The PDK used here is IHP SG13G2 with a modified .lib file: the timing, capacitance and power values were changed, while the .lef, .gds and wire RC files are unchanged. All results below are for the modified .lib, and differ from what the original PDK gives.

`src/rtl/fnv1a_stream_hasher.sv`:
```
// rtl/fnv1a_stream_hasher.sv - FNV-1a 32-bit hasher draining a fall-through byte FIFO
module fnv1a_stream_hasher #(
    parameter int          DSIZE        = 9,
    parameter logic [31:0] OFFSET_BASIS = 32'h811C9DC5,
    parameter logic [31:0] FNV_PRIME    = 32'h01000193,
    parameter int          CNT_WIDTH    = 16
) (
    input  logic                 rclk,
    input  logic                 rrst_n,
    input  logic [DSIZE-1:0]     rdata,
    input  logic                 rempty,
    output logic                 rinc,
    input  logic                 soft_clr,
    output logic [31:0]          digest,
    output logic                 digest_valid,
    input  logic                 digest_ready,
    output logic [CNT_WIDTH-1:0] byte_count,
    output logic                 busy
);

    typedef enum logic [1:0] {
        IDLE = 2'd0,
        MIX  = 2'd1,
        DONE = 2'd2
    } state_t;

    state_t               state, state_d;
    logic [31:0]          hash, hash_d;
    logic [7:0]           byte_q, byte_d;
    logic                 last_q, last_d;
    logic [31:0]          digest_d;
    logic                 digest_valid_d;
    logic [CNT_WIDTH-1:0] count_d;
    logic [31:0]          mix_x;
    logic [31:0]          mixed;

    assign mix_x = hash ^ {24'b0, byte_q};

    // The standard prime maps onto six shifted adds; any other prime falls back to a multiply.
    generate
        if (FNV_PRIME == 32'h01000193) begin : g_shift_add
            assign mixed = mix_x + (mix_x << 1) + (mix_x << 4) + (mix_x << 7)
                         + (mix_x << 8) + (mix_x << 24);
        end else begin : g_mult
            assign mixed = mix_x * FNV_PRIME;
        end
    endgenerate

    always_ff @(posedge rclk or negedge rrst_n) begin
        if (!rrst_n) begin
            state        <= IDLE;
            hash         <= OFFSET_BASIS;
            byte_q       <= 8'h00;
            last_q       <= 1'b0;
            digest       <= 32'h0;
            digest_valid <= 1'b0;
            byte_count   <= '0;
        end else begin
            state        <= state_d;
            hash         <= hash_d;
            byte_q       <= byte_d;
            last_q       <= last_d;
            digest       <= digest_d;
            digest_valid <= digest_valid_d;
            byte_count   <= count_d;
        end
    end

    always_comb begin
        state_d        = state;
        hash_d         = hash;
        byte_d         = byte_q;
        last_d         = last_q;
        digest_d       = digest;
        digest_valid_d = digest_valid;
        count_d        = byte_count;
        rinc           = 1'b0;
        case (state)
            IDLE: begin
                if (soft_clr) begin
                    hash_d  = OFFSET_BASIS;
                    count_d = '0;
                end else if (!rempty) begin
                    rinc    = rrst_n;
                    byte_d  = rdata[7:0];
                    last_d  = rdata[DSIZE-1];
                    state_d = MIX;
                end
            end
            MIX: begin
                if (soft_clr) begin
                    // The popped byte is dropped; the FIFO entry cannot be returned.
                    hash_d  = OFFSET_BASIS;
                    count_d = '0;
                    state_d = IDLE;
                end else begin
                    hash_d = mixed;
                    if (byte_count != {CNT_WIDTH{1'b1}}) begin
                        count_d = byte_count + 1'b1;
                    end
                    if (last_q) begin
                        digest_d       = mixed;
                        digest_valid_d = 1'b1;
                        state_d        = DONE;
                    end else begin
                        state_d = IDLE;
                    end
                end
            end
            DONE: begin
                if (digest_ready) begin
                    digest_valid_d = 1'b0;
                    hash_d         = OFFSET_BASIS;
                    count_d        = '0;
                    state_d        = IDLE;
                end
            end
            default: begin
                state_d = IDLE;
            end
        endcase
    end

    assign busy = (state != IDLE) || (byte_count != '0);

endmodule

```
`config.mk`:
```
export PLATFORM = ihp-sg13g2
export DESIGN_NAME = fnv1a_stream_hasher
export DESIGN_NICKNAME = d
export VERILOG_FILES = /design/src/rtl/fnv1a_stream_hasher.sv
export SDC_FILE = /design/constraint.sdc
export NUM_CORES = 1
export LEC_CHECK = 0
export ABC_AREA = 1
export BUFFER_PORTS_ARGS = -buffer_cell sg13g2_buf_2
export CAP_MARGIN = 20
export CORE_MARGIN = 20
export CORE_UTILIZATION = 40
export DETAILED_ROUTE_END_ITERATION = 12
export LIB_FILES = /design/modified/sg13g2_stdcell_typ_1p20V_25C.lib
export PLACE_DENSITY_LB_ADDON = 0.15
export SLEW_MARGIN = 10
export SYNTH_ARGS = -nofsm -noshare
export SYNTH_HDL_FRONTEND = slang
export SYNTH_SLANG_ARGS = --single-unit
```
`constraint.sdc`:
```
create_clock -name rclk -period 2.6 [get_ports rclk]
set_input_delay 0.52 -clock rclk [delete_from_list [all_inputs] [get_ports rclk]]
set_output_delay 0.52 -clock rclk [all_outputs]
set_load 0.01 [all_outputs]
```
`ihp-sg13g2_excerpts/config.mk`:
```
# Some lines of ihp-sg13g2/config.mk
# A value set with ?= is a default, which the design's own settings replace.
export DONT_USE_CELLS += \
sg13g2_lgcp_1 \
sg13g2_sighold \
sg13g2_slgcp_1 \
sg13g2_dfrbp_2
export MIN_ROUTING_LAYER    ?= Metal2
export MAX_ROUTING_LAYER    ?= Metal5
```
`ihp-sg13g2_excerpts/tech.lef`:
```
# Some lines of ihp-sg13g2/lef/sg13g2_tech.lef
LAYER Metal1
  TYPE ROUTING ;
  DIRECTION HORIZONTAL ;
  PITCH 0.42 ;
  WIDTH 0.16 ;
END Metal1
LAYER Metal2
  TYPE ROUTING ;
  DIRECTION VERTICAL ;
  PITCH 0.48 ;
  WIDTH 0.20 ;
END Metal2
LAYER Metal3
  TYPE ROUTING ;
  DIRECTION HORIZONTAL ;
  PITCH 0.42 ;
  WIDTH 0.20 ;
END Metal3
LAYER Metal4
  TYPE ROUTING ;
  DIRECTION VERTICAL ;
  PITCH 0.48 ;
  WIDTH 0.20 ;
END Metal4
LAYER Metal5
  TYPE ROUTING ;
  DIRECTION HORIZONTAL ;
  PITCH 0.42 ;
  WIDTH 0.20 ;
END Metal5
# Some lines of ihp-sg13g2/lef/sg13g2_stdcell.lef
SITE CoreSite
  CLASS CORE ;
  SIZE 0.48 BY 3.78 ;
END CoreSite
```
`ihp-sg13g2_excerpts/setRC.tcl`:
```
# Some lines of ihp-sg13g2/setRC.tcl
# Resistance in kohm and capacitance in pF, per um of wire. Final timing uses extracted values instead.
set_layer_rc -layer Metal2 -resistance 2.53519E-03 -capacitance 1.69121E-04
set_layer_rc -layer Metal3 -resistance 1.54329E-03 -capacitance 1.82832E-04
set_layer_rc -layer Metal4 -resistance 6.31424E-04 -capacitance 1.66454E-04
set_layer_rc -layer Metal5 -resistance 6.84051E-04 -capacitance 8.57431E-05
set_wire_rc -signal -resistance 2.07259E-03 -capacitance 1.73072E-04
set_wire_rc -clock -resistance 2.48603E-03 -capacitance 1.44812E-04
```
`ihp-sg13g2_excerpts/modified/cells.lib`:
```
/* modified .lib: these are not the original PDK's values */
/* Excerpt of the modified library that the flow read. It holds, for a selection of cell families,
   the type with the most instances after synthesis (run 1). It also covers part of the worst setup
   path after layout (run 1). Delay tables are given for some arcs of that path, cut to the rows and
   columns near its slews and loads. The other tables are samples, cut to their first index points.
   Other cells, attributes and tables are omitted. */
/* /design/modified/sg13g2_stdcell_typ_1p20V_25C.lib (modified) */
library (sg13g2_stdcell_typ_1p20V_25C) {
  delay_model : table_lookup;
  capacitive_load_unit (1,pf);
  leakage_power_unit : "1pW";
  time_unit : "1ns";
  voltage_unit : "1V";
  input_threshold_pct_fall : 50;
  input_threshold_pct_rise : 50;
  nom_voltage : 1.2;
  output_threshold_pct_fall : 50;
  output_threshold_pct_rise : 50;
  slew_lower_threshold_pct_fall : 20;
  slew_lower_threshold_pct_rise : 20;
  slew_upper_threshold_pct_fall : 80;
  slew_upper_threshold_pct_rise : 80;
  power_lut_template (POWER_7x7ds1) {
    variable_1 : input_transition_time;
    variable_2 : total_output_net_capacitance;
  }
  lu_table_template (TIMING_DELAY_7x7ds1) {
    variable_1 : input_net_transition;
    variable_2 : total_output_net_capacitance;
  }
  power_lut_template (passive_POWER_7x1ds1) {
    variable_1 : input_transition_time;
  }
  cell (sg13g2_a21oi_1) {
    area : 9.072;
    cell_leakage_power : 219.796;
    pin (Y) {
      direction : "output";
      function : "!((A1*A2)+B1)";
      internal_power () {
        related_pin : "B1";
        rise_power (POWER_7x7ds1) {
          index_1 ("0.0186, 0.0966, 0.174");
          index_2 ("0.001, 0.0234");
          values ( \
            "0.00158744, 0.00190417", \
            "0.00154536, 0.00172801", \
            "0.00165437, 0.00167382" \
          );
        }
      }
    }
    pin (A1) {
      direction : "input";
      capacitance : 0.00286322;
    }
    pin (A2) {
      direction : "input";
      capacitance : 0.00289702;
    }
    pin (B1) {
      direction : "input";
      capacitance : 0.00273438;
    }
  }
  cell (sg13g2_a21oi_2) {
    area : 14.5152;
    pin (Y) {
      direction : "output";
      function : "!((A1*A2)+B1)";
      timing () {
        related_pin : "A2";
        timing_sense : negative_unate;
        timing_type : combinational;
        cell_fall (TIMING_DELAY_7x7ds1) {
          index_1 ("0.0966, 0.174, 0.3294");
          index_2 ("0.001, 0.0468");
          values ( \
            "0.0528994, 0.13499", \
            "0.0667102, 0.159837", \
            "0.0856933, 0.20087" \
          );
        }
      }
    }
    pin (A1) {
      direction : "input";
      capacitance : 0.00552239;
    }
    pin (A2) {
      direction : "input";
      capacitance : 0.00577627;
    }
    pin (B1) {
      direction : "input";
      capacitance : 0.0053581;
    }
  }
  cell (sg13g2_and2_1) {
    area : 9.072;
    cell_leakage_power : 392.189;
    pin (X) {
      direction : "output";
      function : "(A*B)";
      timing () {
        related_pin : "A";
        timing_sense : positive_unate;
        timing_type : combinational;
        cell_rise (TIMING_DELAY_7x7ds1) {
          index_1 ("0.0186, 0.0966, 0.174");
          index_2 ("0.001, 0.0234, 0.039");
          values ( \
            "0.053701, 0.109416, 0.144816", \
            "0.0797746, 0.136278, 0.171616", \
            "0.0968849, 0.154058, 0.189579" \
          );
        }
      }
    }
    pin (A) {
      direction : "input";
      capacitance : 0.00233916;
    }
    pin (B) {
      direction : "input";
      capacitance : 0.00233323;
    }
  }
  cell (sg13g2_buf_1) {
    area : 7.2576;
    cell_leakage_power : 228.356;
    pin (X) {
      direction : "output";
      function : "A";
    }
    pin (A) {
      direction : "input";
      capacitance : 0.00251236;
    }
  }
  cell (sg13g2_buf_2) {
    area : 9.072;
    pin (X) {
      direction : "output";
      function : "A";
      timing () {
        related_pin : "A";
        timing_sense : positive_unate;
        timing_type : combinational;
        cell_rise (TIMING_DELAY_7x7ds1) {
          index_1 ("0.0966, 0.174, 0.3294");
          index_2 ("0.001, 0.0468");
          values ( \
            "0.0963137, 0.169665", \
            "0.121265, 0.196142", \
            "0.157376, 0.236609" \
          );
        }
      }
    }
    pin (A) {
      direction : "input";
      capacitance : 0.00290738;
    }
  }
  cell (sg13g2_dfrbpq_1) {
    area : 48.9888;
    cell_leakage_power : 929.139;
    pin (Q) {
      direction : "output";
      function : "IQ";
      timing () {
        related_pin : "CLK";
        timing_sense : non_unate;
        timing_type : rising_edge;
        cell_rise (TIMING_DELAY_7x7ds1) {
          index_1 ("0.0186, 0.0966");
          index_2 ("0.001, 0.0234, 0.039");
          values ( \
            "0.126613, 0.17946, 0.214546", \
            "0.157045, 0.210359, 0.245539" \
          );
        }
      }
    }
    pin (CLK) {
      direction : "input";
      capacitance : 0.00249271;
      internal_power () {
        rise_power (passive_POWER_7x1ds1) {
          index_1 ("0.0186, 0.0966, 0.174");
          values ( \
            "0.00994212, 0.00959445, 0.00961821" \
          );
        }
      }
    }
    pin (D) {
      direction : "input";
      capacitance : 0.00127766;
    }
    pin (RESET_B) {
      direction : "input";
      capacitance : 0.00457799;
    }
    ff (IQ,IQN) {
      clear : "RESET_B'";
      clocked_on : "CLK";
      next_state : "D";
    }
  }
  cell (sg13g2_inv_1) {
    area : 5.4432;
    cell_leakage_power : 92.6147;
    pin (Y) {
      direction : "output";
      function : "!(A)";
      timing () {
        related_pin : "A";
        timing_sense : negative_unate;
        timing_type : combinational;
        cell_fall (TIMING_DELAY_7x7ds1) {
          index_1 ("0.0186, 0.0966, 0.174");
          index_2 ("0.001, 0.0234");
          values ( \
            "0.0131233, 0.0476178", \
            "0.0261916, 0.077781", \
            "0.0332685, 0.100251" \
          );
        }
      }
    }
    pin (A) {
      direction : "input";
      capacitance : 0.00246601;
    }
  }
  cell (sg13g2_mux2_1) {
    area : 18.144;
    cell_leakage_power : 601.067;
    pin (X) {
      direction : "output";
      function : "(!S*A0)+(S*A1)";
      timing () {
        related_pin : "A0";
        timing_sense : positive_unate;
        timing_type : combinational;
        cell_rise (TIMING_DELAY_7x7ds1) {
          index_1 ("0.0186, 0.0966, 0.174");
          index_2 ("0.001, 0.0234");
          values ( \
            "0.0964255, 0.182619", \
            "0.13977, 0.226369", \
            "0.169266, 0.256955" \
          );
        }
      }
    }
    pin (A0) {
      direction : "input";
      capacitance : 0.00247469;
    }
    pin (A1) {
      direction : "input";
      capacitance : 0.0025673;
    }
    pin (S) {
      direction : "input";
      capacitance : 0.00449478;
    }
  }
  cell (sg13g2_nand2_1) {
    area : 7.2576;
    cell_leakage_power : 112.119;
    pin (Y) {
      direction : "output";
      function : "!(A*B)";
      internal_power () {
        related_pin : "B";
        rise_power (POWER_7x7ds1) {
          index_1 ("0.0186, 0.0966, 0.174");
          index_2 ("0.001, 0.0234, 0.039");
          values ( \
            "0.00149616, 0.00160932, 0.00159039", \
            "0.00137915, 0.00150491, 0.00150889", \
            "0.00146838, 0.00145761, 0.00148607" \
          );
        }
      }
    }
    pin (A) {
      direction : "input";
      capacitance : 0.00303023;
    }
    pin (B) {
      direction : "input";
      capacitance : 0.00312703;
    }
  }
  cell (sg13g2_nand3_1) {
    area : 9.072;
    pin (Y) {
      direction : "output";
      function : "!(A*B*C)";
      timing () {
        related_pin : "B";
        timing_sense : negative_unate;
        timing_type : combinational;
        cell_fall (TIMING_DELAY_7x7ds1) {
          index_1 ("0.0186, 0.0966");
          index_2 ("0.001, 0.0234, 0.039");
          values ( \
            "0.0565137, 0.199962, 0.298543", \
            "0.084059, 0.236449, 0.335527" \
          );
        }
      }
    }
    pin (A) {
      direction : "input";
      capacitance : 0.00302376;
    }
    pin (B) {
      direction : "input";
      capacitance : 0.00315996;
    }
    pin (C) {
      direction : "input";
      capacitance : 0.00312813;
    }
  }
  cell (sg13g2_nor2_1) {
    area : 7.2576;
    cell_leakage_power : 241.307;
    pin (Y) {
      direction : "output";
      function : "!(A+B)";
      timing () {
        related_pin : "B";
        timing_sense : negative_unate;
        timing_type : combinational;
        cell_rise (TIMING_DELAY_7x7ds1) {
          index_1 ("0.0186, 0.0966");
          index_2 ("0.001, 0.0234");
          values ( \
            "0.0435958, 0.206497", \
            "0.0717315, 0.249921" \
          );
        }
      }
    }
    pin (A) {
      direction : "input";
      capacitance : 0.00304068;
    }
    pin (B) {
      direction : "input";
      capacitance : 0.00291906;
    }
  }
  cell (sg13g2_o21ai_1) {
    area : 9.072;
    cell_leakage_power : 220.354;
    pin (Y) {
      direction : "output";
      function : "!((A1+A2)*B1)";
      timing () {
        related_pin : "A1";
        timing_sense : negative_unate;
        timing_type : combinational;
        cell_rise (TIMING_DELAY_7x7ds1) {
          index_1 ("0.0186, 0.0966");
          index_2 ("0.001, 0.0234");
          values ( \
            "0.0494627, 0.165484", \
            "0.0705577, 0.189464" \
          );
        }
      }
    }
    pin (A1) {
      direction : "input";
      capacitance : 0.00333783;
    }
    pin (A2) {
      direction : "input";
      capacitance : 0.00330719;
    }
    pin (B1) {
      direction : "input";
      capacitance : 0.00317753;
    }
  }
  cell (sg13g2_or3_1) {
    area : 12.7008;
    cell_leakage_power : 167.035;
    pin (X) {
      direction : "output";
      function : "(A+B+C)";
      timing () {
        related_pin : "A";
        timing_sense : positive_unate;
        timing_type : combinational;
        cell_rise (TIMING_DELAY_7x7ds1) {
          index_1 ("0.0186, 0.0966");
          index_2 ("0.001, 0.0234");
          values ( \
            "0.0697209, 0.142773", \
            "0.113877, 0.187355" \
          );
        }
      }
    }
    pin (A) {
      direction : "input";
      capacitance : 0.0025164;
    }
    pin (B) {
      direction : "input";
      capacitance : 0.0024518;
    }
    pin (C) {
      direction : "input";
      capacitance : 0.00233099;
    }
  }
  cell (sg13g2_xnor2_1) {
    area : 14.5152;
    cell_leakage_power : 578.458;
    pin (Y) {
      direction : "output";
      function : "!(A^B)";
      timing () {
        related_pin : "A";
        timing_sense : non_unate;
        timing_type : combinational;
        cell_rise (TIMING_DELAY_7x7ds1) {
          index_1 ("0.0186, 0.0966");
          index_2 ("0.001, 0.0234, 0.039");
          values ( \
            "0.0598357, 0.205057, 0.303982", \
            "0.0901316, 0.240441, 0.339767" \
          );
        }
      }
    }
    pin (A) {
      direction : "input";
      capacitance : 0.00685858;
    }
    pin (B) {
      direction : "input";
      capacitance : 0.00620774;
    }
  }
}
```
Results with the modified .lib:
Word level (Yosys, flattened, before mapping):

Index checks and enable logic that the tools add are counted.

* reductions and logical operators: 12
* equality and inequality tests: 10
* add/subtract/negate cells: 6
* bitwise gates (word level): 3
* multiplexer cells: 22

Operators with widths (number)
* adder 32 bit: 5
* 2-to-1 mux 32 bit: 3
* one-hot mux 32 bit (3 select lines): 1
* 2-to-1 mux 16 bit: 4
* one-hot mux 16 bit (3 select lines): 1
* XOR 32 x 8 -> 32 bit: 1
* adder 16 x 1 -> 16 bit, second input constant: 1
* != test 16 bit, second input constant: 1
* nonzero test 16 bit: 1
* != test 2 bit, second input constant: 6
* AND reduction 3 bit: 4
* 2-to-1 mux 2 bit: 5
* AND reduction 4 bit: 2
* 2-to-1 mux 1 bit: 6
* one-hot mux 2 bit (3 select lines): 1
* nonzero test 2 bit: 2
* != test 3 bit, second input constant: 1
* nonzero test 3 bit: 1
* equality test 2 x 1 -> 1 bit, second input constant: 1
* equality test 2 bit, second input constant: 1
* logical NOT 2 bit: 1
* inverter 1 bit: 2
* one-hot mux 1 bit (2 select lines): 1
* logical OR 1 bit: 1

* flip-flop bits (word level): 92
* output and inout bits: 51

Depth between registers and ports, before layout:

Gate-level depths: netlist (run 1).

* depth in word-level cells: 8
* depth in mapped cells: 33
* gate-level depth less buffers: 33

Least setup slack after synthesis (run 1):

Ideal clock, no wire load.

* path kind: reg2reg
* start: register hash[8]
* end: register digest[31]
* slack: 0.166 ns
* period minus slack after synthesis: 2.434 ns
* cell stages (with the launch flop): 27
* data required time: 2.502 ns
* arrival: 2.336 ns
* cell sequence: dfrbpq_1 -> buf_16 -> nor2_2 -> inv_2 -> nand2_2 -> xnor2_1 -> xor2_1 -> xnor2_1 -> xnor2_1 -> xor2_1 -> nand2_1 -> nor2b_2 -> inv_2 -> nor2_2 -> inv_1 -> o21ai_1 -> a21oi_2 -> o21ai_1 -> a21oi_2 -> o21ai_1 -> a21oi_2 -> o21ai_1 -> nand3_1 -> a21oi_1 -> inv_1 -> nand2_2 -> a21oi_2

* word-level cells in the longest chain between the ends: 6

Ends and longest elaborated chain
* start: declaration: line 28 `logic [31:0] hash, hash_d;`
* start signal: assignment: line 60 `hash <= hash_d;`
* XOR 32 x 8 -> 32 bit (*): line 37 `assign mix_x = hash ^ {24'b0, byte_q};`
* adder 32 bit (3 in series): line 42 `assign mixed = mix_x + (mix_x << 1) + (mix_x << 4) + (mix_x << 7)`
* adder 32 bit (*) (2 in series): line 43 `+ (mix_x << 8) + (mix_x << 24);`
* end signal: assignment: line 63 `digest <= digest_d;`
* end: declaration: line 14 `output logic [31:0] digest,`

Mark *: on every way between the ends. The rest lies on a longest branch, timed or not.
A chain may end at the register's enable or synchronous reset.

Worst setup path in the final report (run 1):

* start: register hash[6]
* end: register digest[31]

* word-level cells in the longest chain between the ends: 6

Ends and longest elaborated chain (line)
* XOR 32 x 8 -> 32 bit (*): 37
* adder 32 bit (3 in series): 42
* adder 32 bit: 43
* adder 32 bit (*): 43

Marks and branches as above.

The excerpt's cells in the synthesized netlist (run 1):

Cells by type
* inv_1: number 216, total area 1175.7 µm²
* nand2_1: number 194, total area 1408.0 µm²
* a21oi_1: number 162, total area 1469.7 µm²
* o21ai_1: number 154, total area 1397.1 µm²
* nor2_1: number 130, total area 943.5 µm²
* xnor2_1: number 94, total area 1364.4 µm²
* dfrbpq_1: number 92, total area 4507.0 µm²
* nand3_1: number 19, total area 172.4 µm²
* and2_1: number 17, total area 154.2 µm²
* buf_1: number 15, total area 108.9 µm²
* mux2_1: number 10, total area 181.4 µm²
* a21oi_2: number 9, total area 130.6 µm²
* or3_1: number 7, total area 88.9 µm²
* buf_2: number 1, total area 9.1 µm²
* other types (19): number 187, total area 2209.8 µm²
* total: number 1307, total area 15320.6 µm²

Worst setup path after layout (run 1), arc by arc:

Loads are pin plus wire capacitance. Wire resistance can move a delay away from a plain table lookup.

* path kind: reg2reg
* launch clock arrival: 0.3248 ns

Arc by arc
* dfrbpq_1: pins CLK to Q, edge in and out rise to rise, wire delay to the input 0.0000 ns, slew at the input 0.0314 ns, fanout 2, load 0.0133 pF, cell delay 0.1606 ns
* xnor2_1: pins B to Y, edge in and out rise to rise, wire delay to the input 0.0001 ns, slew at the input 0.0508 ns, fanout 3, load 0.0212 pF, cell delay 0.1998 ns
* buf_2: pins A to X, edge in and out rise to rise, wire delay to the input 0.0004 ns, slew at the input 0.2192 ns, fanout 5, load 0.0356 pF, cell delay 0.1889 ns
* xor2_1: pins B to X, edge in and out rise to rise, wire delay to the input 0.0008 ns, slew at the input 0.0880 ns, fanout 2, load 0.0064 pF, cell delay 0.1478 ns
* nor2b_1: pins B_N to Y, edge in and out rise to rise, wire delay to the input 0.0000 ns, slew at the input 0.0875 ns, fanout 1, load 0.0029 pF, cell delay 0.1383 ns
* inv_1: pins A to Y, edge in and out rise to fall, wire delay to the input 0.0000 ns, slew at the input 0.0579 ns, fanout 2, load 0.0102 pF, cell delay 0.0373 ns
* nand2_1: pins A to Y, edge in and out fall to rise, wire delay to the input 0.0001 ns, slew at the input 0.0288 ns, fanout 2, load 0.0105 pF, cell delay 0.0569 ns
* xnor2_1: pins A to Y, edge in and out rise to rise, wire delay to the input 0.0001 ns, slew at the input 0.0634 ns, fanout 2, load 0.0105 pF, cell delay 0.1398 ns
* xnor2_1: pins B to Y, edge in and out rise to rise, wire delay to the input 0.0001 ns, slew at the input 0.1392 ns, fanout 2, load 0.0071 pF, cell delay 0.1440 ns
* nand2b_1: pins A_N to Y, edge in and out rise to rise, wire delay to the input 0.0000 ns, slew at the input 0.1127 ns, fanout 2, load 0.0063 pF, cell delay 0.1119 ns
* nand2_1: pins A to Y, edge in and out rise to fall, wire delay to the input 0.0000 ns, slew at the input 0.0453 ns, fanout 2, load 0.0074 pF, cell delay 0.0705 ns
* nor2_1: pins B to Y, edge in and out fall to rise, wire delay to the input 0.0000 ns, slew at the input 0.0608 ns, fanout 2, load 0.0098 pF, cell delay 0.1264 ns
* a21oi_2: pins A2 to Y, edge in and out rise to fall, wire delay to the input 0.0001 ns, slew at the input 0.1245 ns, fanout 2, load 0.0082 pF, cell delay 0.0715 ns
* o21ai_1: pins A2 to Y, edge in and out fall to rise, wire delay to the input 0.0001 ns, slew at the input 0.0448 ns, fanout 2, load 0.0115 pF, cell delay 0.1060 ns
* a21oi_2: pins A1 to Y, edge in and out rise to fall, wire delay to the input 0.0002 ns, slew at the input 0.1073 ns, fanout 2, load 0.0175 pF, cell delay 0.0825 ns
* o21ai_1: pins A1 to Y, edge in and out fall to rise, wire delay to the input 0.0006 ns, slew at the input 0.0610 ns, fanout 2, load 0.0134 pF, cell delay 0.1260 ns
* a21oi_2: pins A1 to Y, edge in and out rise to fall, wire delay to the input 0.0003 ns, slew at the input 0.1204 ns, fanout 2, load 0.0099 pF, cell delay 0.0708 ns
* o21ai_1: pins A2 to Y, edge in and out fall to rise, wire delay to the input 0.0001 ns, slew at the input 0.0484 ns, fanout 2, load 0.0119 pF, cell delay 0.1094 ns
* a21oi_2: pins A1 to Y, edge in and out rise to fall, wire delay to the input 0.0002 ns, slew at the input 0.1105 ns, fanout 2, load 0.0094 pF, cell delay 0.0676 ns
* o21ai_1: pins A2 to Y, edge in and out fall to rise, wire delay to the input 0.0002 ns, slew at the input 0.0462 ns, fanout 2, load 0.0085 pF, cell delay 0.0906 ns
* nand3_1: pins B to Y, edge in and out rise to fall, wire delay to the input 0.0001 ns, slew at the input 0.0871 ns, fanout 2, load 0.0090 pF, cell delay 0.1345 ns
* a21oi_1: pins A1 to Y, edge in and out fall to rise, wire delay to the input 0.0001 ns, slew at the input 0.1151 ns, fanout 1, load 0.0039 pF, cell delay 0.0728 ns
* inv_1: pins A to Y, edge in and out rise to fall, wire delay to the input 0.0000 ns, slew at the input 0.0542 ns, fanout 1, load 0.0074 pF, cell delay 0.0312 ns
* nand2_2: pins A to Y, edge in and out fall to rise, wire delay to the input 0.0001 ns, slew at the input 0.0229 ns, fanout 1, load 0.0060 pF, cell delay 0.0305 ns
* a21oi_2: pins A1 to Y, edge in and out rise to fall, wire delay to the input 0.0000 ns, slew at the input 0.0355 ns, fanout 1, load 0.0045 pF, cell delay 0.0383 ns

* arrival: 2.8828 ns
* data required time: 2.8394 ns
* slack: -0.0433 ns

Results with the modified .lib:
==> results of run 1 <==
## metrics by stage
stage,cell area [sq um],cells
2_1_floorplan,15320,1307
4_1_cts,18490,1639
5_1_grt,18630,1642
3_3_place_gp,17190,1564
6_report,18630,1642
3_5_place_dp,17190,1564
## flip-flops by register name, summed over array words and instances (netlist names)
register,cells
byte_count,16
byte_q,8
digest,32
digest_valid,1
last_q,1
state,2
hash,32
## cells in the final DEF (no fill, tap or decap), types with 16 or more instances in the layout
cell        n
nand2b_1   17
nand3_1    19
nor2b_1    26
buf_2      85
nand2_1   174
inv_1     215
buf_16     16
buf_1     254
dfrbpq_1   90
nor2_1    127
a21oi_1   143
xor2_1     32
a21oi_2    28
nand2_2    53
o21ai_1   154
xnor2_1    94
## final timing paths
check	slack [ps]	depth (start not counted)	startpoint	end
max	-40	24	hash[6]	digest[31]
min	240	2	digest[22]	digest[22]
max reg2reg	-40	24	hash[6]	digest[31]
min reg2reg	240	2	digest[22]	digest[22]
max in group asynchronous	1410	4	rrst_n	digest[13]
min in group asynchronous	440	1	rrst_n	digest[5]
## final cells by class
type	instances	area [sq um]	area share, %
sequential	92	4511	24.21
multi-input combinational	954	9293	49.88
inverter	232	1312	7.041
timing repair buffer	343	2738	14.69
clock buffer	21	778.4	4.178
## synth_stat cells, types with 9 or more instances
cell / count
a21oi_1: 162
nor2_1: 130
a21o_1: 10
xor2_1: 32
and2_1: 17
nand2b_1: 18
o21ai_1: 154
buf_1: 15
mux2_1: 10
nor2b_1: 26
xnor2_1: 94
nand3_1: 19
nand2_2: 33
inv_1: 216
dfrbpq_1: 92
nand2_1: 194
a21oi_2: 9
inv_2: 12
## timing repair
action	in CTS	in global routing
resized for setup	27	31
pin swaps	23	26
setup buffers	55	18
endpoints found under the setup margin	16	29
## worst min-delay path, cell delays in order, from the launching register on
cell and delay [ps]:
dfrbpq_1 140, nand2_1 40, o21ai_1 30
## routing by layer
layer	share of wire (%)	vias to the layer above
Metal4	2.8	4
Metal3	46	122
Metal1	-	4877
Metal2	51	3877
Metal5	0.073	-
## cell families after synthesis
family	Yosys count	synth area share [%]
xor gates and xnor gates	126	11.94
AOI/OAI and AO/OA	340	20.75
buffers and inverters	261	11.20
DFF	92	29.42
and+or+nand+nor	478	25.51
muxes	10	1.184
==> reports/qor.txt, run 1 <==
Post-synthesis sequential area ratio: 29.42%
Final Max Tran Viols: 0
Initial DRC count: 414
Fin crit share: 101.7%
Worst Path Buf+Inv: 3
Max-fanout violation count: 1
Clock-pin slew on the worst setup and hold paths: 30 ps
CP max stage cell: xnor2_1
RSZ-0062 raised after global routing: true
Failing checks: max-fanout violations, negative setup slack
Max-Cap Viols: 0
Worst slew margin: 87.10%
Starting density of the core: 40.68%
# setup viols final: 9
Via count: 8880
Final hold violation count: 0
Die Wd: 235.7 microns
Final setup margin: -43.30 ps
Post-synth top flop: dfrbpq_1
Hold_buf cts: 0
H-tree depth: 4
Fmax: 378.3 MHz
WL/cell: 20.78 microns
Gr busiest metal: Metal2
# rows: 51
Tapcell count: 0
Metal2 Use GR: 19.55%
Metal4 wire len: 958 microns
Antenna violations before repair: 0
First-pass GRT wire length: 54840 microns
Clk sink count: 92
WP data arrival: 2880 ps
Antenna cells: 0
Slew @ Worst Pin: 323.6 ps
Metal3 routed WL: 15860 microns
Cell area after synthesis: 15320 sq um
Metal2 Routed Length: 17280 microns
Share of the synthesized area in the top cell type: 29.42%
Register bit total from synthesis: 92
Final core utilization: 49.47%
Die ar.: 55560 sq um
# DRC: 0
Final #Nets: 1654
Yosys cell types: 33
Initial DRT Pass Iterations: 4
Worst Path Required: 2840 ps
PortBufs: 64
GRT Residual Overflow: 0
Antenna viol nets, final: 0
Worst path top cell family by delay: compound AO/OA/AOI/OAI gates
Die height: 235.7 microns
Clk_skew: 23.64 ps
Root Driver: buf_8
Setup TNS: -162.6 ps
Syn nets: 1321
Syn_area_per_cell: 11.72 sq um
TritonCTS clock tree: built
Crit path kind: register to register
Vias/cell: 5.408
Longest Clk Path Bufs: 2
Core Region: 37660 sq um
Share of cells above drive strength 1: 13.89%
TritonCTS buffer count: 17
Worst skew pair latency: 340 ps
Final wirelength: 34120 microns
Min-Delay Path Class: register to register
Crit Path Max Fanout: 5
Fillers: 2376
Ys Warns: 1
Gr usage total: 8.428%
CP Capture Type: register
CP most frequent cell: a21oi_2
Status: finished with violations
Leading area contributor after synthesis: dfrbpq_1
Placer Congestion: 0.5050
DP Wirelength: 27720 microns
Top post-synthesis cells by area: dfrbpq_1 (29%), a21oi_1 (9.6%), nand2_1 (9.2%)
Metal3 usage: 14.48%
Critical path's largest stage delay: 200 ps
Vias in the first global route: 9104
Hold_ws: 236.2 ps
Largest net degree at the start of global routing: 17
GR Util Metal4: 0.1979%
Area growth syn-to-layout: 21.61%
Post-Synthesis Cells: 1307
CP cell instances: xnor2_1 -> buf_2 -> xor2_1 -> nor2b_1 -> inv_1 -> nand2_1 -> xnor2_1 -> xnor2_1 -> nand2b_1 -> nand2_1 -> nor2_1 -> a21oi_2 -> o21ai_1 -> a21oi_2 -> o21ai_1 -> a21oi_2 -> o21ai_1 -> a21oi_2 -> o21ai_1 -> nand3_1 -> a21oi_1 -> inv_1 -> nand2_2 -> a21oi_2
Fin crit period: 2643 ps
Pre-CTS WS: -185.4 ps
Startpoint Class: register
# IOs: 65
Power of run 1 is not shown: default switching activity piles up to over one toggle a cycle in this logic, so the estimate is an artifact.
==> inputs of run 2 (changes only) <==
--- a/config.mk
+++ b/config.mk
@@ -8,6 +8,8 @@
 export ABC_AREA = 1
 export BUFFER_PORTS_ARGS = -buffer_cell sg13g2_buf_2
 export CAP_MARGIN = 20
+export CELL_PAD_IN_SITES_DETAIL_PLACEMENT = 1
+export CELL_PAD_IN_SITES_GLOBAL_PLACEMENT = 1
 export CORE_MARGIN = 20
 export CORE_UTILIZATION = 40
 export DETAILED_ROUTE_END_ITERATION = 12
Results with the modified .lib:
==> run 2 against run 1 <==
The flow still finishes with violations (max-fanout violations, negative setup slack). Critical path type unchanged. Sequential cell count stayed put. Die area unchanged. Fmax down 5.3%. Sequential share of layout area down 0.80 points. Utilization grew 1.9 points. Critical path depth increased by 5.
==> reports/qor.txt, run 2 (same netlist as run 1, synthesis figures left out) <==
Status: finished with violations
Failing checks: max-fanout violations, negative setup slack
Vias in the first global route: 9794 (+7.6%)
H-tree depth: 4 (unchanged)
Most frequent cells in the layout: buf_1 (320), inv_1 (210), nand2_1 (163), o21ai_1 (154), a21oi_1 (126)
# IOs: 65 (unchanged)
Metal3 routed WL: 17200 microns (+8.5%)
Worst skew pair latency: 330 ps (about the same)
# setup viols final: 17 (+8)
Share of cells above drive strength 1: 16.60% (+2.7 points)
Gr usage total: 9.681% (+1.3 points)
Critical path's largest stage delay: 190 ps (about the same)
Core Region: 37660 sq um (unchanged)
Clk sink count: 92 (unchanged)
Final hold violation count: 0 (unchanged)
Max-fanout violation count: 1 (unchanged)
Final core utilization: 51.34% (+1.9 points)
Levels on crit path: 29 (+21%)
Longest Clk Path Bufs: 2 (unchanged)
Fmax: 358.2 MHz (-5.3%)
Hold_ws: 234.9 ps (-1.202 ps)
CP Capture Type: register
DP Wirelength: 31850 microns (+15%)
Tapcell count: 0 (unchanged)
Worst setup startpoint: byte_q[3]
Reg-to-reg slack, setup: -190 ps (-150 ps)
Metal4 wire len: 1186 microns (+24%)
Root Driver: buf_8
Crit path kind: register to register
RSZ-0062 raised after global routing: true
Final wirelength: 40480 microns (+19%)
# rows: 51 (unchanged)
Final #Nets: 1723 (+4.2%)
Regs by FF count: digest: 32 flops, hash: 32 flops, byte_count: 16 flops
# DRC: 0 (unchanged)
CP max stage cell: xor2_1
Fin crit share: 107.4% (+5.7 points)
Die Wd: 235.7 microns (unchanged)
Die ar.: 55560 sq um (unchanged)
Worst Path Required: 2830 ps (about the same)
Vias/cell: 5.483 (+1.4%)
Max-Cap Viols: 0 (unchanged)
RR Startpoint: byte_q[3]
Fin crit period: 2791 ps (+148.1 ps)
Reg2reg end: hash[23]
Clock-pin slew on the worst setup and hold paths: 30 ps (about the same)
TritonCTS buffer count: 17 (unchanged)
Worst path top cell family by delay: compound AO/OA/AOI/OAI gates
Starting density of the core: 40.68% (unchanged)
TritonCTS clock tree: built
Worst slew margin: 86.43% (-0.66 points)
End of the critical path: hash[23]
Clk_skew: 11.65 ps (-11.99 ps)
Min-Delay Path Class: register to register
Startpoint Class: register
Pre-CTS WS: -229.1 ps (-43.71 ps)
Crit Path Max Fanout: 6 (+1)
Placer Congestion: 0.5065 (+0.30%)
WL/cell: 23.66 microns (+14%)
Final Max Tran Viols: 0 (unchanged)
WP data arrival: 3020 ps (+140 ps)
Worst Path Buf+Inv: 9 (+6)
R2R cell count: 29 (+21%)
Antenna cells: 0 (unchanged)
First-pass GRT wire length: 62940 microns (+15%)
Setup TNS: -1739 ps (-1576 ps)
Final setup margin: -191.5 ps (-148.1 ps)
Slew @ Worst Pin: 340.1 ps (+16.57 ps)
Most common cell after layout, fill and taps aside: buf_1
Die height: 235.7 microns (unchanged)
Initial DRT Pass Iterations: 4 (unchanged)
Fillers: 2928 (+23%)
Metal2 Routed Length: 22090 microns (+28%)
Area growth syn-to-layout: 26.21%
Largest net degree at the start of global routing: 17 (unchanged)
Via count: 9381 (+5.6%)
GRT Residual Overflow: 0 (unchanged)
Antenna violations before repair: 0 (unchanged)
Antenna viol nets, final: 0 (unchanged)
Initial DRC count: 414 (unchanged)
PortBufs: 64 (unchanged)
[run 2: cell types whose count changed in the layout (fill, tap and decap cells not counted), sizes merged]
cell	previous run	this run
buf	364	433
[run 2: cell type report]
class                   count  area (sq um)  area share [%]
multi-input cells         954          9469           48.97
repair buffers            412          3244           16.78
flip-flops and latches     92          4527           23.41
clock buffers              21         778.4           4.026
inverters                 232          1317           6.812
[run 2: how the worst min path moves through the flow]
stage	start	end	slack, ps	cells past startpoint
floorplan	byte_q[3]	byte_q[3]	220	2
global placement	digest[0]	digest[0]	230	2
detailed placement	digest[17]	digest[17]	230	2
CTS	digest[17]	digest[17]	240	2
global route	digest[17]	digest[17]	250	2
finish	digest[17]	digest[17]	230	2
[run 2: per-stage QoR]
step | cells | cell area, sq um
floorplan | 1307 | 15320
global placement | 1597 | 17400
detailed placement | 1597 | 17400
CTS | 1687 | 19010
global route | 1711 | 19340
finish | 1711 | 19340
[run 2: timing repair]
item	CTS	global route
setup buffers	71	37
pin swaps	51	57
cloned	0	0
endpoints found under the setup margin	16	27
hold buffers	0	0
resized for setup	78	38
[run 2: per-layer routing]
metal	share of wire [%]	global-route usage, %	vias up
Metal1	-	-	5019
Metal5	0	0	-
Metal3	42	15.17	146
Metal4	2.9	0.2375	0
Metal2	55	24.32	4216
[run 2: tightest hold or removal path, stage by stage (launching register included)]
cell	delay, ps
dfrbpq_1	140
nand2_1	40
o21ai_1	30
Power of run 2 is left out for the same reason.
==> inputs of run 3 (changes only) <==
--- a/config.mk
+++ b/config.mk
@@ -8,8 +8,6 @@
 export ABC_AREA = 1
 export BUFFER_PORTS_ARGS = -buffer_cell sg13g2_buf_2
 export CAP_MARGIN = 20
-export CELL_PAD_IN_SITES_DETAIL_PLACEMENT = 1
-export CELL_PAD_IN_SITES_GLOBAL_PLACEMENT = 1
 export CORE_MARGIN = 20
 export CORE_UTILIZATION = 40
 export DETAILED_ROUTE_END_ITERATION = 12
@@ -19,3 +17,4 @@
 export SYNTH_ARGS = -nofsm -noshare
 export SYNTH_HDL_FRONTEND = slang
 export SYNTH_SLANG_ARGS = --single-unit
+export TNS_END_PERCENT = 20
Results with the modified .lib:
==> run 3 against run 2 <==
The flow still finishes with violations (max-fanout violations, negative setup slack). Fmax increased by 4.5%. Worst hold slack better by 1.2 ps. Critical path depth shrank 2. Design area decreased by 3.8%. Wire length fell by 16%. Worst setup slack better by 120 ps. Clock skew rose by 10 ps. Global-route usage is 1.3 points lower. Sequential cell count did not move. Clock-buffer cell count unchanged. Non-clock buffer count decreased by 72. Largest cell class unchanged.
==> reports/qor.txt, run 3 (same netlist as run 1, synthesis figures left out) <==
Min-Delay Path Class: register to register
RSZ-0062 raised after global routing: true
Pre-CTS WS: -185.4 ps (+43.71 ps)
Tapcell count: 0 (unchanged)
Max-fanout violation count: 1 (unchanged)
R2R cell count: 27 (-6.9%)
Slew @ Worst Pin: 323.6 ps (-16.57 ps)
TritonCTS clock tree: built
Share of cells above drive strength 1: 13.54% (-3.1 points)
Fin crit period: 2671 ps (-120.7 ps)
H-tree depth: 4 (unchanged)
Clock-pin slew on the worst setup and hold paths: 30 ps (about the same)
GRT Residual Overflow: 0 (unchanged)
Starting density of the core: 40.68% (unchanged)
Fin crit share: 102.7% (-4.6 points)
Antenna viol nets, final: 0 (unchanged)
Longest Clk Path Bufs: 2 (unchanged)
# setup viols final: 7 (-10)
WP data arrival: 2910 ps (-110 ps)
Final Max Tran Viols: 0 (unchanged)
Largest net degree at the start of global routing: 17 (unchanged)
Die height: 235.7 microns (unchanged)
Gr usage total: 8.425% (-1.3 points)
Crit Path Max Fanout: 6 (unchanged)
Die Wd: 235.7 microns (unchanged)
Die ar.: 55560 sq um (unchanged)
Antenna violations before repair: 0 (unchanged)
Placed cell count: 1564 (-2.1%)
Fillers: 2379 (-19%)
Antenna cells: 0 (unchanged)
Worst Path Required: 2840 ps (about the same)
# IOs: 65 (unchanged)
Regs by FF count: digest: 32 flops, hash: 32 flops, byte_count: 16 flops
Worst slew margin: 87.10% (+0.66 points)
WL/cell: 20.76 microns (-12%)
Area growth syn-to-layout: 21.36%
# DRC: 0 (unchanged)
Worst skew pair latency: 340 ps (about the same)
Vias in the first global route: 9095 (-7.1%)
Most frequent cells in the layout: buf_1 (256), inv_1 (215), nand2_1 (176), o21ai_1 (154), a21oi_1 (144)
Final #Nets: 1651 (-4.2%)
Core Region: 37660 sq um (unchanged)
First-pass GRT wire length: 54800 microns (-13%)
# rows: 51 (unchanged)
Failing checks: max-fanout violations, negative setup slack
Initial DRC count: 369 (-11%)
Status: finished with violations
Final core utilization: 49.37% (-2.0 points)
DP Wirelength: 27720 microns (-13%)
Final setup margin: -70.72 ps (+120.7 ps)
Final wirelength: 34030 microns (-16%)
Startpoint Class: register
Final non-filler cell total: 1639 (-4.2%)
Crit path kind: register to register
TritonCTS buffer count: 17 (unchanged)
Root Driver: buf_8
PortBufs: 64 (unchanged)
Hold_ws: 236.1 ps (+1.197 ps)
Metal2 Routed Length: 17250 microns (-22%)
Metal4 wire len: 932 microns (-21%)
Max-Cap Viols: 0 (unchanged)
WHS Path Cells: 2 (unchanged)
Via count: 8864 (-5.5%)
Hold_buf cts: 0 (unchanged)
Final hold violation count: 0 (unchanged)
Metal3 routed WL: 15850 microns (-7.9%)
Most common cell after layout, fill and taps aside: buf_1
Vias/cell: 5.408 (-1.4%)
Clk_skew: 21.90 ps (+10.25 ps)
Fmax: 374.4 MHz (+4.5%)
Placer Congestion: 0.5050 (-0.30%)
CP Capture Type: register
Initial DRT Pass Iterations: 5 (+1)
Clk sink count: 92 (unchanged)
## run 3: cell types whose count changed in the layout (fill, tap and decap cells not counted), sizes merged
cell / delta
buf: -72
## run 3: metrics by stage
step | cell area, sq um | TNS (ps)
finish | 18590 | -262.4
detailed placement | 17190 | -1693
floorplan | 15320 | 0
global route | 18590 | -3787
global placement | 17190 | -951.4
CTS | 18480 | -156.1
## run 3: worst max-delay path, cell delays in order (launching register included)
cell,delay [ps]
dfrbpq_1,210
inv_2,50
nand2_1,50
nand2_1,140
buf_1,120
xnor2_1,120
nor3_1,180
nor2b_1,100
xnor2_1,130
xor2_1,190
xnor2_1,130
inv_1,40
nand2_1,30
inv_1,30
nor2_1,80
inv_1,40
nor2_1,110
a21oi_2,90
o21ai_1,120
a21oi_2,70
o21ai_1,110
a21oi_2,70
o21ai_1,90
nand3_1,130
a21oi_1,70
inv_1,30
nand2_2,30
a21oi_2,40
## run 3: routing by layer
metal   vias up  share of wire (%)  global-route usage (%)
Metal2     3862                 51                   19.54
Metal4        2                2.7                  0.1979
Metal1     4869                  -                       -
Metal3      131                 47                   14.48
Metal5        -              0.015                       0
## run 3: area by class of cell
cell class	instances	area (sq um)	share of cell area (%)
clock buffers	21	778.4	4.186
multi-input cells	954	9284	49.93
repair buffers	340	2707	14.56
flip-flops and latches	92	4512	24.27
inverters	232	1312	7.055
## run 3: worst paths after layout
check                           startpoint  slack [ps]          to
worst min register to register  digest[22]         240  digest[22]
worst max register to register    hash[10]         -70  digest[31]
worst max-delay path              hash[10]         -70  digest[31]
min in group asynchronous           rrst_n         440   digest[5]
worst min-delay path            digest[22]         240  digest[22]
max in group asynchronous           rrst_n        1420  digest[13]
## run 3: repair_timing
item / CTS / global route
setup buffers: 55 / 14
endpoints found under the setup margin: 16 / 29
resized for setup: 25 / 27
pin swaps: 20 / 29
Power of run 3 is left out for the same reason.
